===== config.mk =====
export PLATFORM = asap7
export DESIGN_NAME = tft_spi_ctrl
export DESIGN_NICKNAME = d
export VERILOG_FILES = /design/src/rtl/tft_spi_ctrl.sv
export SDC_FILE = /design/constraint.sdc
export NUM_CORES = 1
export LEC_CHECK = 0
export BUFFER_PORTS_ARGS = -buffer_cell BUFx2_ASAP7_75t_R
export CORE_MARGIN = 2.5
export CORE_UTILIZATION = 50
export CORNER = TC
export DETAILED_ROUTE_END_ITERATION = 16
export PLACE_DENSITY = 0.86
export REMOVE_ABC_BUFFERS = 1
export SLEW_MARGIN = 20
export SYNTH_ARGS = -nofsm -noshare
export SYNTH_HDL_FRONTEND = slang
export SYNTH_SLANG_ARGS = --single-unit

===== constraint.sdc =====
# times in ps, capacitances in fF
create_clock -name clk -period 340 [get_ports clk]
set_input_delay 51 -clock clk [delete_from_list [all_inputs] [get_ports clk]]
set_output_delay 51 -clock clk [all_outputs]
set_load 2 [all_outputs]

===== src/rtl/tft_spi_ctrl.sv =====
// TFT SPI front-end controller: panel hardware-reset sequencing, command/pixel
// arbitration and a single-word output slot toward the SPI word serializer.
module tft_spi_ctrl #(
   parameter int RST_LOW_CYCLES  = 1000,
   parameter int RST_WAIT_CYCLES = 5000,
   parameter int BURST_MAX       = 64,
   parameter int CNT_W           = 16
) (
   input  logic        clk,
   input  logic        rst_n,
   input  logic        cmd_valid,
   input  logic [15:0] cmd_data,
   input  logic        cmd_dc,
   output logic        cmd_ready,
   input  logic        pix_valid,
   input  logic [15:0] pix_data,
   output logic        pix_ready,
   output logic [15:0] ser_word,
   output logic        ser_dc,
   output logic        ser_valid,
   input  logic        ser_ready,
   output logic        tft_rst_n,
   output logic        init_done,
   output logic        busy
);

   localparam int BW = $clog2(BURST_MAX + 1);

   typedef enum logic [2:0] {
      ST_RST_LOW,
      ST_RST_WAIT,
      ST_IDLE,
      ST_CMD,
      ST_PIX
   } state_t;

   state_t           state;
   logic [CNT_W-1:0] cnt;
   logic [BW-1:0]    burst_cnt;
   logic             space;
   logic             cmd_acc;
   logic             pix_acc;

   // The slot is free when empty or when its word leaves on this edge.
   assign space     = !ser_valid || ser_ready;
   assign cmd_ready = (state == ST_CMD) && space;
   assign pix_ready = (state == ST_PIX) && space && (burst_cnt < BW'(BURST_MAX));
   assign cmd_acc   = cmd_valid && cmd_ready;
   assign pix_acc   = pix_valid && pix_ready;
   assign busy      = (state == ST_CMD) || (state == ST_PIX) || ser_valid;

   always_ff @(posedge clk or negedge rst_n) begin
      if (!rst_n) begin
         state     <= ST_RST_LOW;
         cnt       <= '0;
         burst_cnt <= '0;
         tft_rst_n <= 1'b0;
         init_done <= 1'b0;
      end else begin
         case (state)
            ST_RST_LOW: begin
               if (cnt == CNT_W'(RST_LOW_CYCLES - 1)) begin
                  state     <= ST_RST_WAIT;
                  cnt       <= '0;
                  tft_rst_n <= 1'b1;
               end else begin
                  cnt <= cnt + 1'b1;
               end
            end
            ST_RST_WAIT: begin
               if (cnt == CNT_W'(RST_WAIT_CYCLES - 1)) begin
                  state     <= ST_IDLE;
                  cnt       <= '0;
                  init_done <= 1'b1;
               end else begin
                  cnt <= cnt + 1'b1;
               end
            end
            ST_IDLE: begin
               if (cmd_valid) begin
                  state <= ST_CMD;
               end else if (pix_valid) begin
                  state     <= ST_PIX;
                  burst_cnt <= '0;
               end
            end
            ST_CMD: begin
               if (!cmd_valid)
                  state <= ST_IDLE;
            end
            ST_PIX: begin
               if (pix_acc)
                  burst_cnt <= burst_cnt + 1'b1;
               if (!pix_valid)
                  state <= ST_IDLE;
               else if (pix_acc && (burst_cnt == BW'(BURST_MAX - 1)))
                  state <= ST_IDLE;
            end
            default: state <= ST_RST_LOW;
         endcase
      end
   end

   // Output slot: load on accept, otherwise drain when the serializer takes it.
   always_ff @(posedge clk or negedge rst_n) begin
      if (!rst_n) begin
         ser_word  <= '0;
         ser_dc    <= 1'b0;
         ser_valid <= 1'b0;
      end else if (cmd_acc) begin
         ser_word  <= cmd_data;
         ser_dc    <= cmd_dc;
         ser_valid <= 1'b1;
      end else if (pix_acc) begin
         ser_word  <= pix_data;
         ser_dc    <= 1'b1;
         ser_valid <= 1'b1;
      end else if (ser_ready) begin
         ser_valid <= 1'b0;
      end
   end

endmodule

==> impl_metrics.ini, run 1 <==
[floorplan]
floorplan.initialDensity = 0.5314
fp.dieW_um = 13.54
dieHeight_um = 13.54
design.die.area_um2 = 183.4
num_rows = 30
floorplan.core_area_um2 = 68.67
ioPinCount = 61

[critical_path]
crit_path_end_kind = register
worst_path_largest_cell_delay_ps = 67
cell_family_contributing_the_most_delay_on_the_critical_path = simple AND/OR/NAND/NOR gates
cp_data_arrival_time_ps = 371
setup.worst_path.start = state[1]
r2r-start = state[1]
worst_path_most_repeated_cell = OR4x1
timing.critical_path.buf_inv = 1
cp.required_ps = 380
setup.worst_path.start_class = register
worstPathCellList = BUFx3, NAND2x2, OR3x1, OR4x1, OR5x1, OR4x1, XOR2x2
critical_path.max_fanout = 5
critPathSlowestCell = DFFASRHQNx1
worstSetupPathType = register to register

[sta]
final_hold_violating_endpoints = 0
unrepaired_setup_endpoints_after_global_routing = false
setup_viol_count_final = 0
finalClockSkew_ps = 5.870
max_freq_ghz = 3.015
final_min_period_over_clock_period = 0.9756
relSlewSlack = 0.3347
fin_crit_ps = 331.7
setup_tns_ps = 0
drv_slew = 0
tightest_slew_ps = 212.9

[clock_tree]
htree_num_levels = 2
cts.repair.resized = 0
worstSkewPairLatency_ps = 55
cts_tree = done
cts_num_sinks = 46
cts_hold_buf = 0
clk_path_buf_depth = 2
cts_root_cell = BUFx2
cts.clk_slew.worst_paths_ps = 39
cts_made_buffers = 5

[cells_and_area]
antenna-diode-count = 0
num-nets-final = 398
fill_cell_instance_count_of_the_final_layout = 376
areaGrowthSynthToFinish_pct = 24.85
layout-drive-gt1-share = 0.4000
instances_no_fill = 420
utilization = 0.6635

[yosys]
yosysSeqAreaShare = 0.4778
yosys.area.top_type_share = 0.4778
post_synth.cell_area_avg_um2 = 0.1477
yosys-top-cells-area = DFFASRHQNx1 48%, OA21x2 7.0%, AO221x1 6.4%
yosys_most_used_dff = DFFASRHQNx1
synth_largest_area_cell = DFFASRHQNx1
yosys.cell_count.top_type = DFFASRHQNx1
commonest_cells_post_synth = 46 x DFFASRHQNx1, 30 x INVx1, 25 x OA21x2
synth-async-reset-ratio = 1.000
ys_ff_latch = 46
gate_count_after_technology_mapping = 247
ys_types = 25
synth-warning-count = 1
netlist_area_pre_place_um2 = 36.49

[hold_path]
worst_hold_path_type = input port to register
min_from = cmd_data[0]

[drt]
detailedRoute.firstPassIterationCount = 4
initialDrtViolationCount = 64
postRouteAntennaNets = 0
via_per_inst = 6.564
drc_errors = 0
wire_length_per_cell_um = 1.979
num_vias = 2757
drt_wl_total_um = 831

[power]
power_density_nw_per_um2 = 8315
switching_power_mw = 0.1213
power_frac_seq = 0.445
power.static_leakage_nw = 34.47
finalPower_mw = 0.3789
worst_ir_drop_vdd_uv = 2286
share_clk_of_total_power = 0.231
p_comb_frac = 0.324
internal_power_mw = 0.2575
netSwitchingFraction = 0.3202

[grt]
grt_max_degree = 47
total_gr_overflow = 0
groute.usage.overall = 0.05396
grt_pass1_wl_um = 1287
grt_pass1_vias = 2579

[placed_design]
place.port_buffers = 60
place.gp.congestion = 0.5349
placedCellCount = 410
place.detailed.hpwl_um = 648.2

[job]
max_cap_violations = 0

[run_status]
status = complete, no violations
[layer usage]
layer	track usage	wire length [um]	vias up
M1	-	-	1034
M2	0.1197	294	1460
M3	0.1031	385	224
M4	0.01925	95	39
M5	0.02139	55	0
M6	0	0	0
M7	0	0	-
[power groups by stage]
stage | Sequential [mW] | Combinational, mW | Clock (mW)
floorplan | 0.173 | 0.0866 | 0
global placement | 0.172 | 0.121 | 0
detailed placement | 0.172 | 0.123 | 0
CTS | 0.168 | 0.123 | 0.0893
global route | 0.170 | 0.129 | 0.0933
finish | 0.169 | 0.123 | 0.0874
[final timing paths]
check / to / slack, ps / cells after the start
min in group asynchronous: burst_cnt[1] / 24 / 1
max in group asynchronous: ser_word[15] / 263 / 1
hold / removal: ser_word[0] / 11 / 2
setup reg to reg: cnt[15] / 8 / 7
setup / recovery: cnt[15] / 8 / 7
hold reg to reg: init_done / 66 / 2
[registers in the layout, indices dropped and copies added (netlist names)]
name       flops
cnt           16
state          3
init_done      1
ser_dc         1
tft_rst_n      1
ser_valid      1
burst_cnt      7
ser_word      16
[stage by stage]
stage / instance area [um2] / setup slack (ps) / hold slack [ps]
after floorplan: 37.62 / -17.22 / 29.84
after global placement: 44.53 / 25.99 / 67.80
after global routing: 45.56 / 1.426 / 5.437
after detailed placement: 44.53 / 21.32 / 67.88
after CTS: 45.56 / 4.493 / 9.159
final: 45.56 / 8.298 / 10.61
[placed cells by master, fill, tap and decap left out, drive strengths merged, types with 9 or more instances in the layout]
master / count
BUF: 79
TIEHI: 46
AND2: 23
DFFASRHQN: 46
OR3: 9
INV: 30
OA21: 25
AO21: 14
NAND2: 13
AO221: 16
OAI21: 11
[cells by family (layout without fill, tap and decap cells)]
kind of cell	count (synthesis)	in the layout	share of synthesized area
AOI/OAI and AO/OA	70	70	0.2153
buffers and inverters	41	109	0.05913
DFF	46	46	0.4778
xor gates and xnor gates	9	9	0.03955
and+or+nand+nor	80	80	0.2070
other	1	46	0.001199
[layout make-up]
class	count	area (um2)	area share
Timing Repair Buffer	72	5.424	0.1190
Clock buffer	7	0.7727	0.01696
Inverter	30	1.312	0.02880
Multi-Input combinational cell	159	16.85	0.3699
Tap cell	60	1.750	0.03840
Sequential cell	46	17.44	0.3827
Tie cell	46	2.012	0.04416
[worst register-to-register path: cells and delay by family, from the launching register on]
kind                      cells  stage delay (ps)
xor gates and xnor gates      1               35
buffers and inverters         1               23
DFF                           1               67
and+or+nand+nor               5              193
[what timing repair did]
| action | 4_1_cts | 5_1_grt |
|---|---|---|
| gates cloned | 0 | 0 |
| endpoints found under the setup margin | 1 | 1 |
| setup buffers | 3 | 0 |
| pin swaps | 0 | 1 |
Note: power is estimated with default switching activity, not from simulation.
==> inputs of run 2 (changes only) <==
Settings changed: CTS_CLUSTER_SIZE from default to 25, MAX_ROUTING_LAYER from default to M5.
==> impl_metrics.ini, run 2 (synthesis gave the netlist of run 1 again) <==
[run_status]
status = complete, no violations

[sta]
setup_tns_ps = 0
relSlewSlack = 0.3557
setup_viol_count_final = 0
final_hold_violating_endpoints = 0
max_freq_ghz = 3.025
drv_slew = 0
finalClockSkew_ps = 5.545
tightest_slew_ps = 206.2
final_min_period_over_clock_period = 0.9722
fin_crit_ps = 330.6
unrepaired_setup_endpoints_after_global_routing = false

[clock_tree]
cts.repair.resized = 0
clk_path_buf_depth = 2
htree_num_levels = 2
cts_made_buffers = 5
cts_root_cell = BUFx2
cts_num_sinks = 46
cts_tree = done
worstSkewPairLatency_ps = 56
cts.clk_slew.worst_paths_ps = 42
cts_hold_buf = 0

[critical_path]
worstPathCellList = BUFx3, NAND2x2, OR3x1, OR4x1, OR5x1, OR4x1, XOR2x2
worst_path_most_repeated_cell = OR4x1
critPathSlowestCell = DFFASRHQNx1
setup.worst_path.start_class = register
cp.required_ps = 381
worstSetupPathType = register to register
critical_path.max_fanout = 5
cp_data_arrival_time_ps = 372
crit_path_end_kind = register
worst_path_largest_cell_delay_ps = 67

[floorplan]
ioPinCount = 61
floorplan.initialDensity = 0.5314
floorplan.core_area_um2 = 68.67
dieHeight_um = 13.54
num_rows = 30
fp.dieW_um = 13.54
design.die.area_um2 = 183.4

[job]
max_cap_violations = 0

[placed_design]
placedCellCount = 410
place.detailed.hpwl_um = 652.3
dpl-instance-area_um2 = 44.53
place.port_buffers = 60
place.gp.congestion = 0.5761

[drt]
postRouteAntennaNets = 0
wire_length_per_cell_um = 1.974
dr_wl_m3_um = 385
detailedRoute.firstPassIterationCount = 4
wl_m4_um = 101
initialDrtViolationCount = 88
via_per_inst = 6.624
drc_errors = 0
wl_m2_um = 287
drt_wl_total_um = 835
route.top_layer_used = M5
num_vias = 2802

[cells_and_area]
areaGrowthSynthToFinish_pct = 25.09
leading_cell_types_in_the_layout_fill_and_taps_excluded = 65 x BUFx2, 46 x DFFASRHQNx1, 46 x TIEHIx1
instances_no_fill = 423
num-nets-final = 400
layout-drive-gt1-share = 0.4050
antenna-diode-count = 0
final_common_cell = BUFx2
reg.largest.list = cnt x16, ser_word x16, burst_cnt x7
finalInstanceArea_um2 = 45.65
fill_cell_instance_count_of_the_final_layout = 411
utilization = 0.6648

[grt]
total_gr_overflow = 0
grt_pass1_vias = 2524
grt_max_degree = 47
grt_pass1_wl_um = 1295
groute.usage.overall = 0.07090

[hold_path]
worst_hold_path_type = input port to register

[power]
worst_ir_drop_vdd_uv = 2580
power_density_nw_per_um2 = 8126
power.static_leakage_nw = 34.46
-- run 2: area by class of cell --
type | count | area (um2) | share of cell area
Clock inverter | 2 | 0.1458 | 0.003194
Tie cell | 46 | 2.012 | 0.04408
Inverter | 30 | 1.312 | 0.02874
Timing Repair Buffer | 74 | 5.599 | 0.1226
Tap cell | 60 | 1.750 | 0.03833
Clock buffer | 6 | 0.5395 | 0.01182
Sequential cell | 46 | 17.44 | 0.3820
Multi-Input combinational cell | 159 | 16.85 | 0.3692
-- run 2: worst max-delay path: cells and delay by family, from the launching register on --
family / cells / cell delay (ps)
buffers and inverters: 1 / 23
xor gates and xnor gates: 1 / 35
and+or+nand+nor: 5 / 192
DFF: 1 / 67
-- run 2: layer usage --
| layer | vias up | track usage |
|---|---|---|
| M2 | 1490 | 0.1208 |
| M6 | 0 | - |
| M7 | - | - |
| M4 | 40 | 0.01881 |
| M5 | 0 | 0.02496 |
| M1 | 1039 | - |
| M3 | 233 | 0.1018 |
-- run 2: final timing paths --
path	startpoint	end	slack (ps)	cells past startpoint
max reg2reg	state[1]	cnt[15]	9	7
min reg2reg	init_done	init_done	66	2
min in group asynchronous	rst_n	burst_cnt[1]	28	1
max	state[1]	cnt[15]	9	7
max in group asynchronous	rst_n	cnt[3]	267	1
min	cmd_data[0]	ser_word[0]	9	2
-- run 2: per-stage QoR --
| step | worst slack [ps] | hold WS (ps) | power [mW] |
|---|---|---|---|
| CTS | 0.9762 | 7.834 | 0.3715 |
| finish | 9.438 | 8.625 | 0.3709 |
| floorplan | -17.22 | 29.84 | 0.2597 |
| detailed placement | 20.84 | 68.14 | 0.2955 |
| global route | 3.436 | 3.839 | 0.3850 |
| global placement | 25.95 | 67.78 | 0.2936 |
-- run 2: timing repair --
item                                    4_1_cts  5_1_grt
pin swaps                                     0        1
setup buffers                                 1        4
endpoints found under the setup margin        1        2
-- run 2: power by group --
group | switching (mW) | internal [mW] | leakage [nW]
logic | 0.0534 | 0.0709 | 26.3
clock network | 0.0506 | 0.0274 | 0.733
registers | 0.0207 | 0.148 | 7.45
==> inputs of run 3 (changes only) <==
Settings changed: CORE_UTILIZATION 50 to 60, PLACE_DENSITY 0.86 to 0.95.
Clock period 340 ps to 390 ps, I/O delays scaled along.
==> impl_metrics.ini, run 3 (synthesis gave the netlist of run 1 again) <==
[critical_path]
timing.critical_path.buf_inv = 0
worst_path_largest_cell_delay_ps = 87
worst_path_most_repeated_cell = OR4x1
setup.worst_path.start_class = register
worstPathCellList = NAND2x2, OR3x1, OR4x1, OR5x1, OR4x1, XOR2x2
critical_path.max_fanout = 6
cell_family_contributing_the_most_delay_on_the_critical_path = simple AND/OR/NAND/NOR gates
cp_data_arrival_time_ps = 407
critPathSlowestCell = DFFASRHQNx1
worstSetupPathType = register to register
cp.required_ps = 427
crit_path_end_kind = register

[drt]
dr_wl_m3_um = 362
drc_errors = 0
num_vias = 2742
detailedRoute.firstPassIterationCount = 4
drt_wl_total_um = 797
wl_m4_um = 86
wire_length_per_cell_um = 1.953
wl_m2_um = 275
initialDrtViolationCount = 123
via_per_inst = 6.721
postRouteAntennaNets = 0

[sta]
drv_slew = 0
finalClockSkew_ps = 5.927
final_hold_violating_endpoints = 0
max_freq_ghz = 2.705
relSlewSlack = 0.3514
unrepaired_setup_endpoints_after_global_routing = false
setup_viol_count_final = 0
final_min_period_over_clock_period = 0.9478
fin_crit_ps = 369.6
setup_tns_ps = 0
tightest_slew_ps = 207.5

[floorplan]
design.die.area_um2 = 163.8
floorplan.initialDensity = 0.6251
floorplan.core_area_um2 = 58.38
dieHeight_um = 12.80
ioPinCount = 61
num_rows = 28
fp.dieW_um = 12.80

[clock_tree]
cts.repair.resized = 0
cts_num_sinks = 46
clk_path_buf_depth = 2
cts_hold_buf = 0
post_cts.repair.setup_buffers = 0
cts_made_buffers = 5
worstSkewPairLatency_ps = 55
cts.clk_slew.worst_paths_ps = 39
cts_tree = done
htree_num_levels = 2
cts_root_cell = BUFx2

[power]
power_frac_seq = 0.486
share_clk_of_total_power = 0.190
power_density_nw_per_um2 = 6947
netSwitchingFraction = 0.3370
p_comb_frac = 0.324
switching_power_mw = 0.1041
worst_ir_drop_vdd_uv = 2088
internal_power_mw = 0.2048
power.static_leakage_nw = 32.56

[placed_design]
place.port_buffers = 60
place.detailed.hpwl_um = 633.8
place.gp.congestion = 0.5835
dpl-instance-area_um2 = 43.97

[grt]
total_gr_overflow = 0
grt_max_degree = 47
grt_pass1_vias = 2440
groute.usage.overall = 0.07562
grt_pass1_wl_um = 1242

[cells_and_area]
layout-drive-gt1-share = 0.3864
final_common_cell = BUFx2
antenna-diode-count = 0
leading_cell_types_in_the_layout_fill_and_taps_excluded = 67 x BUFx2, 46 x DFFASRHQNx1, 46 x TIEHIx1
fill_cell_instance_count_of_the_final_layout = 309
areaGrowthSynthToFinish_pct = 21.89
finalInstanceArea_um2 = 44.48
num-nets-final = 390
reg.largest.list = cnt x16, ser_word x16, burst_cnt x7

[hold_path]
worst_hold_path_type = input port to register

[job]
max_cap_violations = 0

[run_status]
status = complete, no violations
[run 3: cell types whose count changed in the layout (fill, tap and decap cells not counted)]
cell and change:
BUFx2 +2, BUFx3 -10, BUFx8 -1, INVx3 -2
[run 3: final cells by class]
| cell class | instances | area (um2) | area share |
|---|---|---|---|
| clock buffers | 7 | 0.5103 | 0.01147 |
| repair buffers | 64 | 4.724 | 0.1062 |
| inverters | 30 | 1.312 | 0.02950 |
| flip-flops and latches | 46 | 17.44 | 0.3920 |
| tie cells | 46 | 2.012 | 0.04523 |
| multi-input cells | 159 | 16.85 | 0.3789 |
| well taps | 56 | 1.633 | 0.03671 |
[run 3: worst paths after layout]
path / cells after the start / end / from / slack [ps]
min reg2reg: 2 / init_done / init_done / 68
max: 6 / cnt[15] / state[1] / 20
max reg2reg: 6 / cnt[15] / state[1] / 20
min: 2 / ser_word[10] / cmd_data[10] / 19
max in group asynchronous: 1 / ser_word[13] / rst_n / 308
min in group asynchronous: 1 / ser_word[7] / rst_n / 35
[run 3: layer usage]
metal,part of all wire,track usage,up-vias
M1,-,-,1018
M2,0.35,0.1260,1441
M3,0.45,0.1080,223
M4,0.11,0.01839,60
M5,0.092,0.03304,0
M6,0,-,0
M7,0,-,-
[run 3: power by group through the flow]
stage / registers [mW] / clock network, mW / logic, mW
after global placement: 0.153 / 0 / 0.0978
after CTS: 0.150 / 0.0592 / 0.100
after detailed placement: 0.154 / 0 / 0.0996
after floorplan: 0.151 / 0 / 0.0755
after global routing: 0.152 / 0.0628 / 0.105
final: 0.150 / 0.0588 / 0.100
[run 3: metrics by stage]
step / util / std cells / worst slack, ps / hold WS [ps] / power, mW
6_report: 0.7620 / 408 / 20.37 / 19.38 / 0.3090
5_1_grt: 0.7620 / 408 / 12.81 / 15.42 / 0.3193
4_1_cts: 0.7620 / 408 / 22.25 / 18.60 / 0.3092
3_5_place_dp: 0.7532 / 401 / 31.07 / 70.00 / 0.2534
3_3_place_gp: 0.7532 / 401 / 37.63 / 67.22 / 0.2508
2_1_floorplan: - / 281 / 32.78 / 37.34 / 0.2264
